`src/rtl/spi_burst_controller_pkg.sv`:
```
// Shared opcodes, register areas, FSM state encoding and STATUS bit positions
// for the SPI burst controller.
package spi_burst_pkg;

    localparam logic [7:0] CMD_WRITE   = 8'h02;
    localparam logic [7:0] CMD_READ    = 8'h03;
    localparam logic [7:0] CMD_ENABLE  = 8'h81;
    localparam logic [7:0] CMD_STREAM  = 8'h82;
    localparam logic [7:0] CMD_DISABLE = 8'h83;

    localparam logic [1:0] AREA_CONTROL = 2'b00;
    localparam logic [1:0] AREA_CHAR    = 2'b01;
    localparam logic [1:0] AREA_MASK    = 2'b10;
    localparam logic [1:0] AREA_RESULT  = 2'b11;

    typedef enum logic [2:0] {
        ST_IDLE,
        ST_WR_ADDR,
        ST_WR_DATA,
        ST_RD_ADDR,
        ST_RD_DATA,
        ST_LEN,
        ST_DATA
    } state_t;

    localparam int STATUS_ENABLED_BIT = 0;
    localparam int STATUS_ACTIVE_BIT  = 1;
    localparam int STATUS_OVF_BIT     = 2;

endpackage

```
`src/rtl/spi_burst_controller_if.sv`:
```
// AXI-Stream byte channel from the controller to the search core.
// SPI_BURST_TREADY_EN adds the tready back-pressure signal.
interface spi_burst_controller_if;
    logic       tvalid;
    logic [7:0] tdata;
    logic       tuser;
    logic       tlast;
`ifdef SPI_BURST_TREADY_EN
    logic       tready;

    modport master (output tvalid, tdata, tuser, tlast, input  tready);
    modport slave  (input  tvalid, tdata, tuser, tlast, output tready);
`else
    modport master (output tvalid, tdata, tuser, tlast);
    modport slave  (input  tvalid, tdata, tuser, tlast);
`endif
endinterface

```
`src/rtl/spi_burst_stream_framer.sv`:
```
// Length-framed stream beat generator: burst counter, tvalid/tuser/tlast and
// the sticky overflow flag. SPI_BURST_TREADY_EN enables holding on !tready.
module spi_burst_stream_framer (
    input  logic       sclk,
    input  logic       rst_n,
    input  logic       cs,
    input  logic       start,
    input  logic [7:0] len,
    input  logic       beat_strobe,
    input  logic [7:0] beat_data,
    input  logic       ovf_clr,
    output logic       stream_active,
    output logic       last_beat,
    output logic       overflow,
    spi_burst_controller_if.master m_axis
);

    logic [8:0] count_q;
    logic       hold;

`ifdef SPI_BURST_TREADY_EN
    assign hold = m_axis.tvalid && !m_axis.tready;
`else
    assign hold = 1'b0;
`endif

    assign stream_active = (count_q != 9'd0);
    assign last_beat     = (count_q == 9'd1);

    // NOTE: every sequential signal uses <= so all registers update from the
    // same pre-edge values regardless of statement order.
    always_ff @(posedge sclk) begin
        if (!rst_n) begin
            count_q       <= '0;
            m_axis.tvalid <= 1'b0;
            m_axis.tdata  <= '0;
            m_axis.tuser  <= 1'b0;
            m_axis.tlast  <= 1'b0;
            overflow      <= 1'b0;
        end else begin
            if (ovf_clr) overflow <= 1'b0;
            if (!hold) m_axis.tvalid <= 1'b0;

            if (!cs) begin
                // Aborted burst: drop the counter and any pending beat, no tlast.
                count_q       <= '0;
                m_axis.tvalid <= 1'b0;
                m_axis.tlast  <= 1'b0;
            end else if (start) begin
                count_q <= (len == 8'd0) ? 9'd256 : {1'b0, len};
            end else if (beat_strobe) begin
                count_q <= count_q - 9'd1;
                if (hold) begin
                    overflow <= 1'b1;
                end else begin
                    m_axis.tvalid <= 1'b1;
                    m_axis.tdata  <= beat_data;
                    m_axis.tuser  <= (beat_data == 8'h00);
                    m_axis.tlast  <= (count_q == 9'd1);
                end
            end
        end
    end

endmodule

```
`src/rtl/spi_burst_controller.sv`:
```
// Byte-per-clock SPI command decoder owning the lane configuration registers
// and feeding the search core stream. SPI_BURST_TREADY_EN adds stream tready.
module spi_burst_controller
    import spi_burst_pkg::*;
#(
    parameter int NUM_LANES = 8
) (
    input  logic                   sclk,
    input  logic                   rst_n,
    input  logic                   cs,
    input  logic [7:0]             mosi,
    output logic [7:0]             miso,
    output logic [7:0]             word_size,
    output logic [NUM_LANES-1:0]   result_mask,
    output logic [8*NUM_LANES-1:0] characters,
    output logic [8*NUM_LANES-1:0] masks,
    input  logic [8*NUM_LANES-1:0] result_ids,
    output logic                   aclk,
    output logic                   aresetn,
    spi_burst_controller_if.master m_axis
);

    localparam int LANE_W     = $clog2(NUM_LANES);
    localparam int MASK_BYTES = (NUM_LANES + 7) / 8;
    localparam logic [LANE_W-1:0] MASK_LAST  = LANE_W'(MASK_BYTES);
    localparam logic [LANE_W-1:0] STATUS_OFF = LANE_W'(MASK_BYTES + 1);

    state_t              state_q, state_d;
    logic [1:0]          area_q, area_d;
    logic [LANE_W-1:0]   offset_q, offset_d;
    logic [1:0]          rd_area;
    logic [LANE_W-1:0]   rd_off;
    logic [7:0]          rd_data, status;
    logic                reg_wr, rd_load, st_start, st_beat, en_set, en_clr;
    logic                stream_active, last_beat, overflow, ovf_clr;
    logic [MASK_BYTES*8-1:0] mask_pad, mask_wr;

    assign aclk     = sclk;
    assign mask_pad = (MASK_BYTES*8)'(result_mask);
    assign ovf_clr  = rd_load && (rd_area == AREA_CONTROL) && (rd_off == STATUS_OFF);

    // NOTE: every signal gets a default before the case so no path can
    // leave one unassigned and infer a latch.
    always_comb begin
        state_d  = state_q;
        area_d   = area_q;
        offset_d = offset_q;
        rd_area  = area_q;
        rd_off   = offset_q;
        reg_wr   = 1'b0;
        rd_load  = 1'b0;
        st_start = 1'b0;
        st_beat  = 1'b0;
        en_set   = 1'b0;
        en_clr   = 1'b0;
        if (!cs) begin
            state_d = ST_IDLE;
        end else begin
            case (state_q)
                ST_IDLE: begin
                    case (mosi)
                        CMD_WRITE:   state_d = ST_WR_ADDR;
                        CMD_READ:    state_d = ST_RD_ADDR;
                        CMD_STREAM:  state_d = ST_LEN;
                        CMD_ENABLE:  en_set  = 1'b1;
                        CMD_DISABLE: en_clr  = 1'b1;
                        default:     state_d = ST_IDLE;
                    endcase
                end
                ST_WR_ADDR: begin
                    area_d   = mosi[LANE_W+1:LANE_W];
                    offset_d = mosi[LANE_W-1:0];
                    state_d  = ST_WR_DATA;
                end
                ST_WR_DATA: begin
                    reg_wr   = 1'b1;
                    offset_d = offset_q + 1'b1;
                end
                ST_RD_ADDR: begin
                    rd_area  = mosi[LANE_W+1:LANE_W];
                    rd_off   = mosi[LANE_W-1:0];
                    rd_load  = 1'b1;
                    area_d   = rd_area;
                    offset_d = rd_off + 1'b1;
                    state_d  = ST_RD_DATA;
                end
                ST_RD_DATA: begin
                    rd_load  = 1'b1;
                    offset_d = offset_q + 1'b1;
                end
                ST_LEN: begin
                    st_start = 1'b1;
                    state_d  = ST_DATA;
                end
                ST_DATA: begin
                    st_beat = 1'b1;
                    if (last_beat) state_d = ST_IDLE;
                end
                default: state_d = ST_IDLE;
            endcase
        end
    end

    always_comb begin
        status                     = '0;
        status[STATUS_ENABLED_BIT] = aresetn;
        status[STATUS_ACTIVE_BIT]  = stream_active;
        status[STATUS_OVF_BIT]     = overflow;
        rd_data = '0;
        mask_wr = mask_pad;
        for (int b = 0; b < MASK_BYTES; b++) begin
            if (offset_q == LANE_W'(b + 1)) mask_wr[8*b +: 8] = mosi;
        end
        case (rd_area)
            AREA_CONTROL: begin
                if (rd_off == '0) rd_data = word_size;
                else if (rd_off == STATUS_OFF) rd_data = status;
                for (int b = 0; b < MASK_BYTES; b++) begin
                    if (rd_off == LANE_W'(b + 1)) rd_data = mask_pad[8*b +: 8];
                end
            end
            AREA_CHAR:   rd_data = characters[{rd_off, 3'b000} +: 8];
            AREA_MASK:   rd_data = masks[{rd_off, 3'b000} +: 8];
            AREA_RESULT: rd_data = result_ids[{rd_off, 3'b000} +: 8];
            default:     rd_data = '0;
        endcase
    end

    // NOTE: the lane registers are a handful of flops, not a RAM, so they are
    // all cleared by the synchronous reset.
    always_ff @(posedge sclk) begin
        if (!rst_n) begin
            state_q     <= ST_IDLE;
            area_q      <= '0;
            offset_q    <= '0;
            miso        <= '0;
            word_size   <= '0;
            result_mask <= '0;
            characters  <= '0;
            masks       <= '0;
            aresetn     <= 1'b0;
        end else begin
            state_q  <= state_d;
            area_q   <= area_d;
            offset_q <= offset_d;
            if (en_set)  aresetn <= 1'b1;
            if (en_clr)  aresetn <= 1'b0;
            if (rd_load) miso    <= rd_data;
            if (reg_wr) begin
                case (area_q)
                    AREA_CONTROL: begin
                        if (offset_q == '0) word_size <= mosi;
                        else if (offset_q <= MASK_LAST) result_mask <= mask_wr[NUM_LANES-1:0];
                    end
                    AREA_CHAR: characters[{offset_q, 3'b000} +: 8] <= mosi;
                    AREA_MASK: masks[{offset_q, 3'b000} +: 8]      <= mosi;
                    default:   ;
                endcase
            end
        end
    end

    spi_burst_stream_framer u_framer (
        .sclk          (sclk),
        .rst_n         (rst_n),
        .cs            (cs),
        .start         (st_start),
        .len           (mosi),
        .beat_strobe   (st_beat),
        .beat_data     (mosi),
        .ovf_clr       (ovf_clr),
        .stream_active (stream_active),
        .last_beat     (last_beat),
        .overflow      (overflow),
        .m_axis        (m_axis)
    );

endmodule

```
`src/flat_wrapper.sv`:
```
// flat-port wrapper written by rule: the top's interface ports become plain ports
module spi_burst_controller_flat import spi_burst_pkg::*;
#(
    parameter int NUM_LANES = 8
)
  (sclk, rst_n, cs, mosi, miso, word_size, result_mask, characters, masks, result_ids, aclk, aresetn, m_axis_tvalid, m_axis_tdata, m_axis_tuser, m_axis_tlast);
  spi_burst_controller_if m_axis_i ();
  input  logic sclk;
  input  logic rst_n;
  input  logic cs;
  input  logic [7:0] mosi;
  output logic [7:0] miso;
  output logic [7:0] word_size;
  output logic [NUM_LANES-1:0] result_mask;
  output logic [8*NUM_LANES-1:0] characters;
  output logic [8*NUM_LANES-1:0] masks;
  input  logic [8*NUM_LANES-1:0] result_ids;
  output logic aclk;
  output logic aresetn;
  output wire logic [$bits(m_axis_i.tvalid)-1:0] m_axis_tvalid;
  output wire logic [$bits(m_axis_i.tdata)-1:0] m_axis_tdata;
  output wire logic [$bits(m_axis_i.tuser)-1:0] m_axis_tuser;
  output wire logic [$bits(m_axis_i.tlast)-1:0] m_axis_tlast;
  assign m_axis_tvalid = m_axis_i.tvalid;
  assign m_axis_tdata = m_axis_i.tdata;
  assign m_axis_tuser = m_axis_i.tuser;
  assign m_axis_tlast = m_axis_i.tlast;
  spi_burst_controller #(.NUM_LANES(NUM_LANES)) u_core (.sclk(sclk), .rst_n(rst_n), .cs(cs), .mosi(mosi), .miso(miso), .word_size(word_size), .result_mask(result_mask), .characters(characters), .masks(masks), .result_ids(result_ids), .aclk(aclk), .aresetn(aresetn), .m_axis(m_axis_i));
endmodule
```
`config.mk`:
```
export PLATFORM = ihp-sg13g2
export DESIGN_NAME = spi_burst_controller_flat
export DESIGN_NICKNAME = d
export VERILOG_FILES = /design/src/rtl/spi_burst_controller_pkg.sv /design/src/rtl/spi_burst_controller_if.sv /design/src/rtl/spi_burst_stream_framer.sv /design/src/rtl/spi_burst_controller.sv /design/src/flat_wrapper.sv
export SDC_FILE = /design/constraint.sdc
export NUM_CORES = 1
export LEC_CHECK = 0
export ABC_CLOCK_PERIOD_IN_PS = 2800
export BUFFER_PORTS_ARGS = -buffer_cell sg13g2_buf_2
export CAP_MARGIN = 25
export CORE_AREA = 20 20 266 293
export CTS_BUF_LIST = sg13g2_buf_16
export DETAILED_ROUTE_END_ITERATION = 8
export DIE_AREA = 0 0 286 313
export HOLD_SLACK_MARGIN = 0.12
export PLACE_DENSITY = 0.51
export SETUP_SLACK_MARGIN = 0.4
export SLEW_MARGIN = 20
export SYNTH_ARGS = -nofsm -noshare
export SYNTH_HDL_FRONTEND = slang
export SYNTH_SLANG_ARGS = --single-unit
```
`constraint.sdc`:
```
create_clock -name sclk -period 2.8 [get_ports sclk]
set_input_delay 0.28 -clock sclk [delete_from_list [all_inputs] [get_ports sclk]]
set_output_delay 0.28 -clock sclk [all_outputs]
set_load 0.01 [all_outputs]
```
**Yosys cells after proc, flatten, opt, wreduce, memory -nomap -nowiden**

Index checks and enable logic that the tools add are counted.

- Bits in registers: 181
- Input bits: 75
- Output and inout port bits: 165
- Logic and storage cells: 108

- $add $sub $neg: 4
- Order comparisons: 1
- Eq/ne operators: 22
- Shift-type cells: 5
- Multiplexer cells: 32
- Bitwise logic cells: 5
- Reduce and logical (&&, ||, !) cells: 25

Operators with widths:

| cell | number |
|---|---|
| $shiftx A64 B7 Y8 | 3 |
| $bwmux W64 | 2 |
| $shift A8 B8 Y64 const A | 1 |
| $shiftx A8 B8 Y64 | 1 |
| $pmux W8 S4 | 1 |
| $mux W9 | 3 |
| $eq A8 B8 Y1 const B | 3 |
| $pmux W3 S6 | 1 |
| $eq A8 B2 Y1 const B | 2 |
| $mux W8 | 2 |
| $mux W1 | 15 |
| $pmux W3 S4 | 1 |
| $reduce_and A2 Y1 | 6 |
| $reduce_or A2 Y1 | 5 |
| $eq A3 B1 Y1 const B | 3 |
| $eq A3 B2 Y1 const B | 3 |
| $eq A3 B3 Y1 const B | 3 |
| $eq A9 B1 Y1 const B | 1 |
| $logic_not A3 Y1 | 3 |
| $mux W3 | 3 |
| $pmux W3 S3 | 1 |
| $reduce_and A3 Y1 | 3 |
| $reduce_bool A9 Y1 | 1 |
| $sub A9 B1 Y9 const B | 1 |
| 15 further kinds | 26 |

**Longest topological paths before layout**

Gate-level depths: netlist (run 1).

- Depth after elaboration: 8
- Mapped depth: 13

**Hierarchy**

A second synthesis (run 1) with hierarchy kept.

- Cells, all modules: 1293
- Area total of the unflattened synthesis: 19812.9 µm²

Modules (own cells, without submodules):

| module | instances | cells an instance | area an instance (µm²) |
|---|---|---|---|
| spi_burst_controller | 1 | 1169 | 17842.4 |
| spi_burst_stream_framer | 1 | 124 | 1970.4 |

==> reports/results.ini, run 1 <==
[flow_run]
maxCapViolCount=0

[sta]
drv_slew=0
fanout_violations=1
fmax_ghz=0.474
setup_violations=0
fin_crit_ps=2110
fin_skew_ps=8.01
setup_tns_ps=0
holdWs_ps=210
slew-limit-headroom=0.741
worst_slew_pin_slew_ps=649
period_share=0.754
grt_setup_unrepaired=no
layout_setup_ws_ps=689
hold_viol_final=0

[worst_setup_path]
cp.arrival_ps=2330
cp.required_ps=3020
reg2reg_slack_ps=690
crit_path_end_kind=flop
r2r_start=u_core.state_q[0]$_SDFFE_PN0P_
cp_max_fo=8
rr_worst_depth=9
crit_type=flop to flop
crit_path_start_kind=flop
r2r-end=u_core.miso[3]$_SDFFE_PN0P_

[final_layout]
instances_no_fill=1614
area_growth_pct=29.1
antennaDiodeCount=0
drive_gt1_frac=0.196
finish.instance_area_sq_um=24600
nets=1680

[die]
fp.dieArea_sq_um=89500
fp.dieW_microns=286
pin_count=240
rows=71
core_sq_um=66000
n_tap_cell=0
fp.dieH_microns=313
start_util=0.289

[outcome]
outcome=finished with violations
failed_checks=fanout limit

[logic_synthesis]
synth_top_area_frac=0.466
synth_seq_area_share=0.466
synthFlopType=dfrbpq_1
ys_ff_latch=181
syn_inst=1132
synth_area_per_cell_sq_um=16.8
synth_warnings=1
yosys.area.top_type=dfrbpq_1
syn_area_sq_um=19000
ys_types=39
synth.area.top_cells=dfrbpq_1 47%, mux2_1 7.8%, a21oi_1 6.4%, nand2_1 5.4%, o21ai_1 4.5%

[hold_path]
min_path_cells=3
min-delay-start=cs
whs_endpoint=u_core.area_q[1]$_SDFFE_PN0P_
worstHoldPathType=primary input to flop

[clocking]
hold_buffers=0
postCtsSetupBuffers=0
postCtsResizedCells=0
clkTransAtPathRegs_ps=30
clk_latency_ps=360
cts_tree=done

[power]
comb_power_share=0.025
p_per_area_nw_per_um2=304
power_frac_seq=0.470
p_leak_nw=2710
clkPwrFrac=0.505
p_int_mw=6.27
swShare=0.159
peakVddDrop_uv=4830
power.switching_mw=1.19

[placed_design]
pre_cts_ws_ps=626
place_hpwl_microns=50800
dpl-instance-area_sq_um=22200
port_buffers=239
dp_cells=1551
place_congestion=0.562

[grt]
grtUsageTotal=0.0905
first_global_vias=10200
grt-ovfl-total=0
grt_pass1_wl_microns=87000
antenna_found_initial=0
grt_max_degree=17

[drt]
dr.first_iter.drc_count=732
routedWlPerCell_microns=38.6
drtPass1Iterations=4
vias_per_cell=6.23
drc=0
finalWirelength_microns=62300
num_vias=10100
ant_nets=0

## area by class of cell
cell class / instances / area (sq um)
Timing Repair Buffer: 361 / 3060
Clock inverter: 11 / 59.9
Tie cell: 181 / 1310
Multi-Input combinational cell: 818 / 8860
Fill cell: 4241 / 41400
Clock buffer: 53 / 2370
Inverter: 9 / 49.0
Sequential cell: 181 / 8870
## how the worst max path moves through the flow
stage	startpoint	end	slack [ps]
2_1_floorplan	sclk	aclk	1050
3_3_place_gp	cs	u_core.miso[3]$_SDFFE_PN0P_	660
3_5_place_dp	cs	u_core.miso[3]$_SDFFE_PN0P_	630
4_1_cts	u_core.state_q[0]$_SDFFE_PN0P_	u_core.miso[3]$_SDFFE_PN0P_	750
5_1_grt	u_core.state_q[1]$_SDFFE_PN0P_	u_core.miso[3]$_SDFFE_PN0P_	580
6_report	u_core.state_q[0]$_SDFFE_PN0P_	u_core.miso[3]$_SDFFE_PN0P_	690
## stage by stage
stage / utilization / power [mW]
floorplan: - / 3.64
global placement: 0.336 / 3.73
detailed placement: 0.336 / 3.73
CTS: 0.373 / 7.48
global route: 0.373 / 7.62
finish: 0.373 / 7.47
## layout by cell type (no fill, tap or decap), types with 13 or more instances in the layout
cell type,count
a21oi_1,135
a221oi_1,18
a22oi_1,30
and2_1,56
and3_1,13
and4_1,13
buf_1,119
buf_16,52
buf_2,243
dfrbpq_1,181
inv_1,20
mux2_1,82
mux4_1,20
nand2_1,142
nand2b_1,22
nand3_1,78
nor2_1,28
nor3_1,18
o21ai_1,95
tiehi,181
## logic make-up (layout without fill, tap and decap cells)
family | Yosys count | in the layout | share of synthesized area
compound gates | 285 | 285 | 0.146
xor+xnor | 5 | 5 | 0.00381
buf+inv | 132 | 434 | 0.0685
flops | 181 | 181 | 0.466
mux | 102 | 102 | 0.118
other cells | 1 | 181 | 0.000381
simple gates | 426 | 426 | 0.198
## worst max-delay path: stages (launching register included)
cell	delay, ps
dfrbpq_1	220
nor2b_1	160
buf_1	200
a21oi_2	140
nor2_1	520
buf_1	240
nand4_1	120
and4_1	120
a22oi_1	180
o21ai_1	80
## state kept, by name, indices dropped and copies added, names as in the netlist
| signal | cells |
|---|---|
| u_core.u_framer.m_axis.tlast | 1 |
| u_core.masks | 64 |
| u_core.u_framer.m_axis.tdata | 8 |
| u_core.u_framer.m_axis.tvalid | 1 |
| u_core.characters | 64 |
| u_core.miso | 8 |
| u_core.state_q | 3 |
| u_core.u_framer.count_q | 9 |
| u_core.area_q | 2 |
| u_core.result_mask | 8 |
| u_core.word_size | 8 |
| u_core.offset_q | 3 |
| u_core.aresetn | 1 |
| u_core.u_framer.m_axis.tuser | 1 |
## cells in the mapped netlist (all sizes together), types with 11 or more instances
master / instances
o21ai: 95
a22oi: 30
nand3: 78
nand2b: 23
dfrbpq: 181
and2: 57
nor2: 37
mux2: 82
mux4: 20
a21oi: 140
and4: 13
nand2: 146
nor2b: 11
nor3: 19
a221oi: 18
buf: 123
and3: 13
## routing by layer
layer | wire, microns | track usage | share of wire
Metal5 | 149 | 0 | 0.0024
Metal4 | 2520 | 0.00325 | 0.040
Metal3 | 29500 | 0.153 | 0.47
Metal2 | 30200 | 0.211 | 0.48
## power by group through the flow
stage	Clock, mW	Combinational [mW]	Sequential, mW
global route	3.90	0.210	3.51
global placement	0.0122	0.187	3.53
finish	3.77	0.190	3.51
floorplan	0.00936	0.0963	3.53
CTS	3.79	0.186	3.51
detailed placement	0.0122	0.186	3.53
Note: power is estimated with default switching activity, not from simulation.
==> run 2, diff against run 1 <==
Settings changed: ABC_CLOCK_PERIOD_IN_PS 2800 to 2200.
Clock period 2.8 ns to 2.2 ns, I/O delays scaled along.
==> reports/results.ini, run 2 (synthesis results as in run 1) <==
[final_layout]
drive_gt1_frac=0.209
area_growth_pct=31.2
finish.instance_area_sq_um=25000
layout_common_cells=255 x buf_2, 181 x dfrbpq_1, 181 x tiehi
nets=1714
fillers=4225
final_util=0.379
top_regs=u_core.characters (64), u_core.masks (64), u_core.u_framer.count_q (9)
antennaDiodeCount=0
instances_no_fill=1648
final_common_cell=buf_2

[sta]
fin_crit_ps=1700
setup_violations=0
drv_slew=0
grt_setup_unrepaired=yes
fin_skew_ps=12.1
slew-limit-headroom=0.814
fmax_ghz=0.587
hold_viol_final=0
period_share=0.774
setup_tns_ps=0
fanout_violations=1
holdWs_ps=198
worst_slew_pin_slew_ps=468

[grt]
antenna_found_initial=0
grt-ovfl-total=0
grt_max_degree=17
grt_pass1_wl_microns=88000
grtUsageTotal=0.0914
first_global_vias=10300

[die]
core_sq_um=66000
fp.dieArea_sq_um=89500
n_tap_cell=0
fp.dieH_microns=313
pin_count=240
start_util=0.289
rows=71
fp.dieW_microns=286

[clocking]
clk_latency_ps=360
cts_tree=done
clkTransAtPathRegs_ps=20

[worst_setup_path]
path_delay_family=compound AO/OA/AOI/OAI gates
crit_path_end_kind=flop
cp.arrival_ps=1940
crit_path_start_kind=flop
cp.required_ps=2430
crit_path_top_delay_cell=dfrbpq_1
cp_max_fo=7
path_cells=and2_2 -> buf_2 -> a21oi_2 -> nor2_1 -> buf_4 -> buf_2 -> mux2_1 -> a221oi_1 -> a21oi_1
crit_buf_inv=3
crit_type=flop to flop
cp_slowest_stage_delay_ps=250
cpMostUsedCell=buf_2

[drt]
finalWirelength_microns=62900
num_vias=10100
vias_per_cell=6.11
drtPass1Iterations=5
drc=0
dr.first_iter.drc_count=689
ant_nets=0
routedWlPerCell_microns=38.2

[power]
peakVddDrop_uv=6480
power_frac_seq=0.469
power.switching_mw=1.53
p_per_area_nw_per_um2=381
comb_power_share=0.027
p_leak_nw=2700
clkPwrFrac=0.505
p_int_mw=7.99
swShare=0.161

[placed_design]
place_hpwl_microns=51100
port_buffers=239
dp_cells=1564
dpl-instance-area_sq_um=22300
place_congestion=0.559

[hold_path]
worstHoldPathType=primary input to flop

[outcome]
outcome=finished with violations
failed_checks=fanout limit

[flow_run]
maxCapViolCount=0

==> run 2: cell count changes in the layout (fill, tap and decap cells not counted), sizes merged <==
cell,delta
buf,+30
dlygate4sd3,+4
==> run 2: cell type report <==
| type | instances | area (sq um) | share of cell area |
|---|---|---|---|
| inverters | 9 | 49.0 | 0.00196 |
| multi-input cells | 818 | 8890 | 0.356 |
| clock inverters | 11 | 59.9 | 0.00240 |
| tie cells | 181 | 1310 | 0.0526 |
| clock buffers | 53 | 2370 | 0.0947 |
| flip-flops and latches | 181 | 8870 | 0.355 |
| repair buffers | 395 | 3440 | 0.138 |
==> run 2: worst paths after layout <==
| check | from | end | slack (ps) | cells after the start |
|---|---|---|---|---|
| hold / removal | cs | u_core.area_q[0]$_SDFFE_PN0P_ | 200 | 4 |
| setup / recovery | u_core.state_q[1]$_SDFFE_PN0P_ | u_core.miso[0]$_SDFFE_PN0P_ | 500 | 9 |
| setup reg to reg | u_core.state_q[1]$_SDFFE_PN0P_ | u_core.miso[0]$_SDFFE_PN0P_ | 500 | 9 |
| hold reg to reg | u_core.u_framer.m_axis.tdata[1]$_SDFFE_PN0P_ | u_core.u_framer.m_axis.tdata[1]$_SDFFE_PN0P_ | 300 | 2 |
==> run 2: tightest hold or removal path: cells and delay by family <==
family	cells	cell delay [ps]
buf+inv	1	90
simple gates	2	140
compound gates	1	60
==> run 2: metal layers <==
metal / global-route usage / vias to the layer above / routed length, microns
Metal1: - / 5011 / -
Metal2: 0.211 / 4799 / 30500
Metal3: 0.158 / 245 / 30200
Metal4: 0.00124 / 10 / 2100
Metal5: 0.000386 / - / 141
==> run 2: per-stage QoR <==
stage	setup WS, ps	total power, mW
2_1_floorplan	731	4.63
3_3_place_gp	242	4.76
3_5_place_dp	208	4.76
4_1_cts	410	9.55
5_1_grt	393	9.74
6_report	498	9.53
==> run 2: power by group through the flow <==
| stage | logic (mW) | clock network (mW) | registers, mW |
|---|---|---|---|
| 2_1_floorplan | 0.122 | 0.0119 | 4.50 |
| 6_report | 0.254 | 4.81 | 4.46 |
| 5_1_grt | 0.280 | 4.99 | 4.46 |
| 4_1_cts | 0.248 | 4.84 | 4.46 |
| 3_5_place_dp | 0.243 | 0.0155 | 4.50 |
| 3_3_place_gp | 0.244 | 0.0155 | 4.50 |
==> run 2: timing repair <==
action / 4_1_cts / 5_1_grt
pin swaps: 3 / 9
hold endpoints to repair: 6 / 0
setup buffers: 4 / 13
setup endpoints to repair: 16 / 69
hold buffers: 4 / 0
gates resized for setup: 9 / 22
==> run 3, diff against run 2 <==
Settings changed: ABC_AREA set to 1, ABC_CLOCK_PERIOD_IN_PS 2200 to 1500, CORE_AREA 20 20 266 293 to 20 20 262 289, DIE_AREA 0 0 286 313 to 0 0 282 309, PLACE_DENSITY 0.51 to 0.53.
Clock period 2.2 ns to 1.5 ns, I/O delays scaled along.
==> reports/results.ini, run 3 <==
[outcome]
outcome=finished with violations
failed_checks=fanout limit, setup timing

[logic_synthesis]
synth_seq_area_share=0.480
syn_inst=1295
ys_types=30
synthFlopType=dfrbpq_1
synth_top_area_frac=0.480
synth_warnings=1
syn_area_sq_um=18500
synth.area.top_cells=dfrbpq_1 48%, a21oi_1 11%, o21ai_1 9.0%, nand2_1 5.9%, nand3_1 5.5%
yosysMostFrequentCell=a21oi_1
yosys.area.top_type=dfrbpq_1
synthTopCellsByCount=227 x a21oi_1, 183 x o21ai_1, 181 x dfrbpq_1
ys_ff_latch=181
synth_area_per_cell_sq_um=14.3

[die]
core_sq_um=63900
rows=70
n_tap_cell=0
pin_count=240
start_util=0.289
fp.dieArea_sq_um=87100
fp.dieH_microns=309
fp.dieW_microns=282

[final_layout]
fillers=3959
layout_common_cells=286 x buf_2, 201 x a21oi_1, 183 x o21ai_1
seqCellArea_sq_um=8870
multi_input_area_sq_um=8320
drive_gt1_frac=0.299
antennaDiodeCount=0
nets=2077
instances_no_fill=2011
area_growth_pct=54.7
final_common_cell=buf_2
top_regs=u_core.characters (64), u_core.masks (64), u_core.u_framer.count_q (9)

[power]
peakVddDrop_uv=8240
p_leak_nw=2420
clkPwrFrac=0.506
p_int_mw=11.8
p_total_mw=14.1
power_frac_seq=0.465
p_per_area_nw_per_um2=493
swShare=0.161
comb_power_share=0.029
power.switching_mw=2.26

[worst_setup_path]
crit_path_start_kind=flop
rr_worst_depth=17
r2r-end=u_core.miso[2]$_SDFFE_PN0P_
cp.required_ps=1740
crit_type=flop to flop
crit_path_end_kind=flop
cp.arrival_ps=1910
r2r_start=u_core.state_q[0]$_SDFFE_PN0P_
reg2reg_slack_ps=-170
cp_max_fo=6

[hold_path]
min_path_cells=4
min-delay-start=mosi[3]
worstHoldPathType=primary input to flop
whs_endpoint=u_core.area_q[0]$_SDFFE_PN0P_

[grt]
grt_pass1_wl_microns=89600
antenna_found_initial=0
grtUsageTotal=0.0942
first_global_vias=11100
grt_max_degree=17
grt-ovfl-total=0

[sta]
drv_slew=0
layout_setup_ws_ps=-174
fin_skew_ps=15.9
fmax_ghz=0.597
hold_viol_final=0
period_share=1.12
worst_slew_pin_slew_ps=382
setup_tns_ps=-5010
grt_setup_unrepaired=yes
slew-limit-headroom=0.848
holdWs_ps=148
fin_crit_ps=1670
setup_violations=142
fanout_violations=1

[placed_design]
place_hpwl_microns=50500
port_buffers=239
place_congestion=0.574
dp_cells=1845
pre_cts_ws_ps=-203

[clocking]
clk_latency_ps=370
cts_tree=done
hold_buffers=9
clkTransAtPathRegs_ps=20

[drt]
num_vias=11300
ant_nets=0
routedWlPerCell_microns=31.8
dr.first_iter.drc_count=737
finalWirelength_microns=63900
vias_per_cell=5.62
drtPass1Iterations=5
drc=0

[flow_run]
maxCapViolCount=0

run 3: cell types whose count changed after synthesis, sizes merged, moves of 16 or more:
cell / delta
inv: +99
a21oi: +88
o21ai: +88
and2: -57
nand2b: +27
nand3: +34
mux4: -20
a221oi: -16
mux2: -82
a22oi: -20
nand2: +27
nor2: +42
run 3: cell type report:
| class | instances | area share |
|---|---|---|
| repair buffers | 580 | 0.245 |
| multi-input cells | 897 | 0.291 |
| clock inverters | 11 | 0.00209 |
| inverters | 108 | 0.0221 |
| clock buffers | 53 | 0.0841 |
| flip-flops and latches | 181 | 0.310 |
| tie cells | 181 | 0.0459 |
run 3: cells by family (layout without fill, tap and decap cells):
family,after synthesis,count (layout),synth area share
buffers and inverters,216,752,0.0908
AND/OR/NAND/NOR,471,471,0.217
other,1,181,0.000393
flip-flops,181,181,0.480
XOR/XNOR,3,3,0.00236
AO/OA/AOI/OAI,423,423,0.209
run 3: what timing repair did:
action | CTS | global route
pin swaps | 59 | 46
gates resized for setup | 163 | 67
setup endpoints to repair | 176 | 180
endpoints found under the hold margin | 37 | 1
setup buffers | 58 | 36
run 3: critical path, stage by stage (launching register included):
cell and delay [ps]:
dfrbpq_1 190, inv_2 40, nor2_2 80, nand3_1 110, buf_4 120, nand2_2 30, nand2_2 150, buf_8 140
buf_8 80, buf_16 70, nand2_1 30, nand3_1 90, buf_4 100, nand3_1 50, nand3_1 120, nand2_2 60
nor2_2 30, nor2_1 40
run 3: worst max-delay path by stage:
stage	startpoint	end	slack (ps)	cells after the start
global placement	u_core.state_q[0]$_SDFFE_PN0P_	u_core.miso[0]$_SDFFE_PN0P_	-210	15
global route	u_core.state_q[0]$_SDFFE_PN0P_	u_core.miso[6]$_SDFFE_PN0P_	-280	15
CTS	u_core.state_q[0]$_SDFFE_PN0P_	u_core.miso[2]$_SDFFE_PN0P_	-100	17
finish	u_core.state_q[0]$_SDFFE_PN0P_	u_core.miso[2]$_SDFFE_PN0P_	-170	17
floorplan	u_core.state_q[2]$_SDFFE_PN0P_	u_core.miso[4]$_SDFFE_PN0P_	90	15
detailed placement	u_core.state_q[0]$_SDFFE_PN0P_	u_core.miso[0]$_SDFFE_PN0P_	-200	15
run 3: routing by layer:
layer   GRT usage  vias up  routed length (microns)
Metal5          0        -                        5
Metal4    0.00467        4                     2990
Metal1          -     5741                        -
Metal2      0.232     5200                    32500
Metal3      0.150      362                    28500
run 3: stage by stage:
step           area, sq um  utilization
2_1_floorplan        20000            -
3_3_place_gp         23600        0.369
3_5_place_dp         23600        0.370
4_1_cts              27800        0.436
5_1_grt              28600        0.448
6_report             28600        0.448
run 3: power by group through the flow:
stage / Sequential, mW / Clock, mW / Combinational, mW
finish: 6.55 / 7.14 / 0.409
global route: 6.54 / 7.39 / 0.450
CTS: 6.55 / 7.17 / 0.395
detailed placement: 6.59 / 0.0227 / 0.372
global placement: 6.59 / 0.0227 / 0.368
floorplan: 6.59 / 0.0175 / 0.186
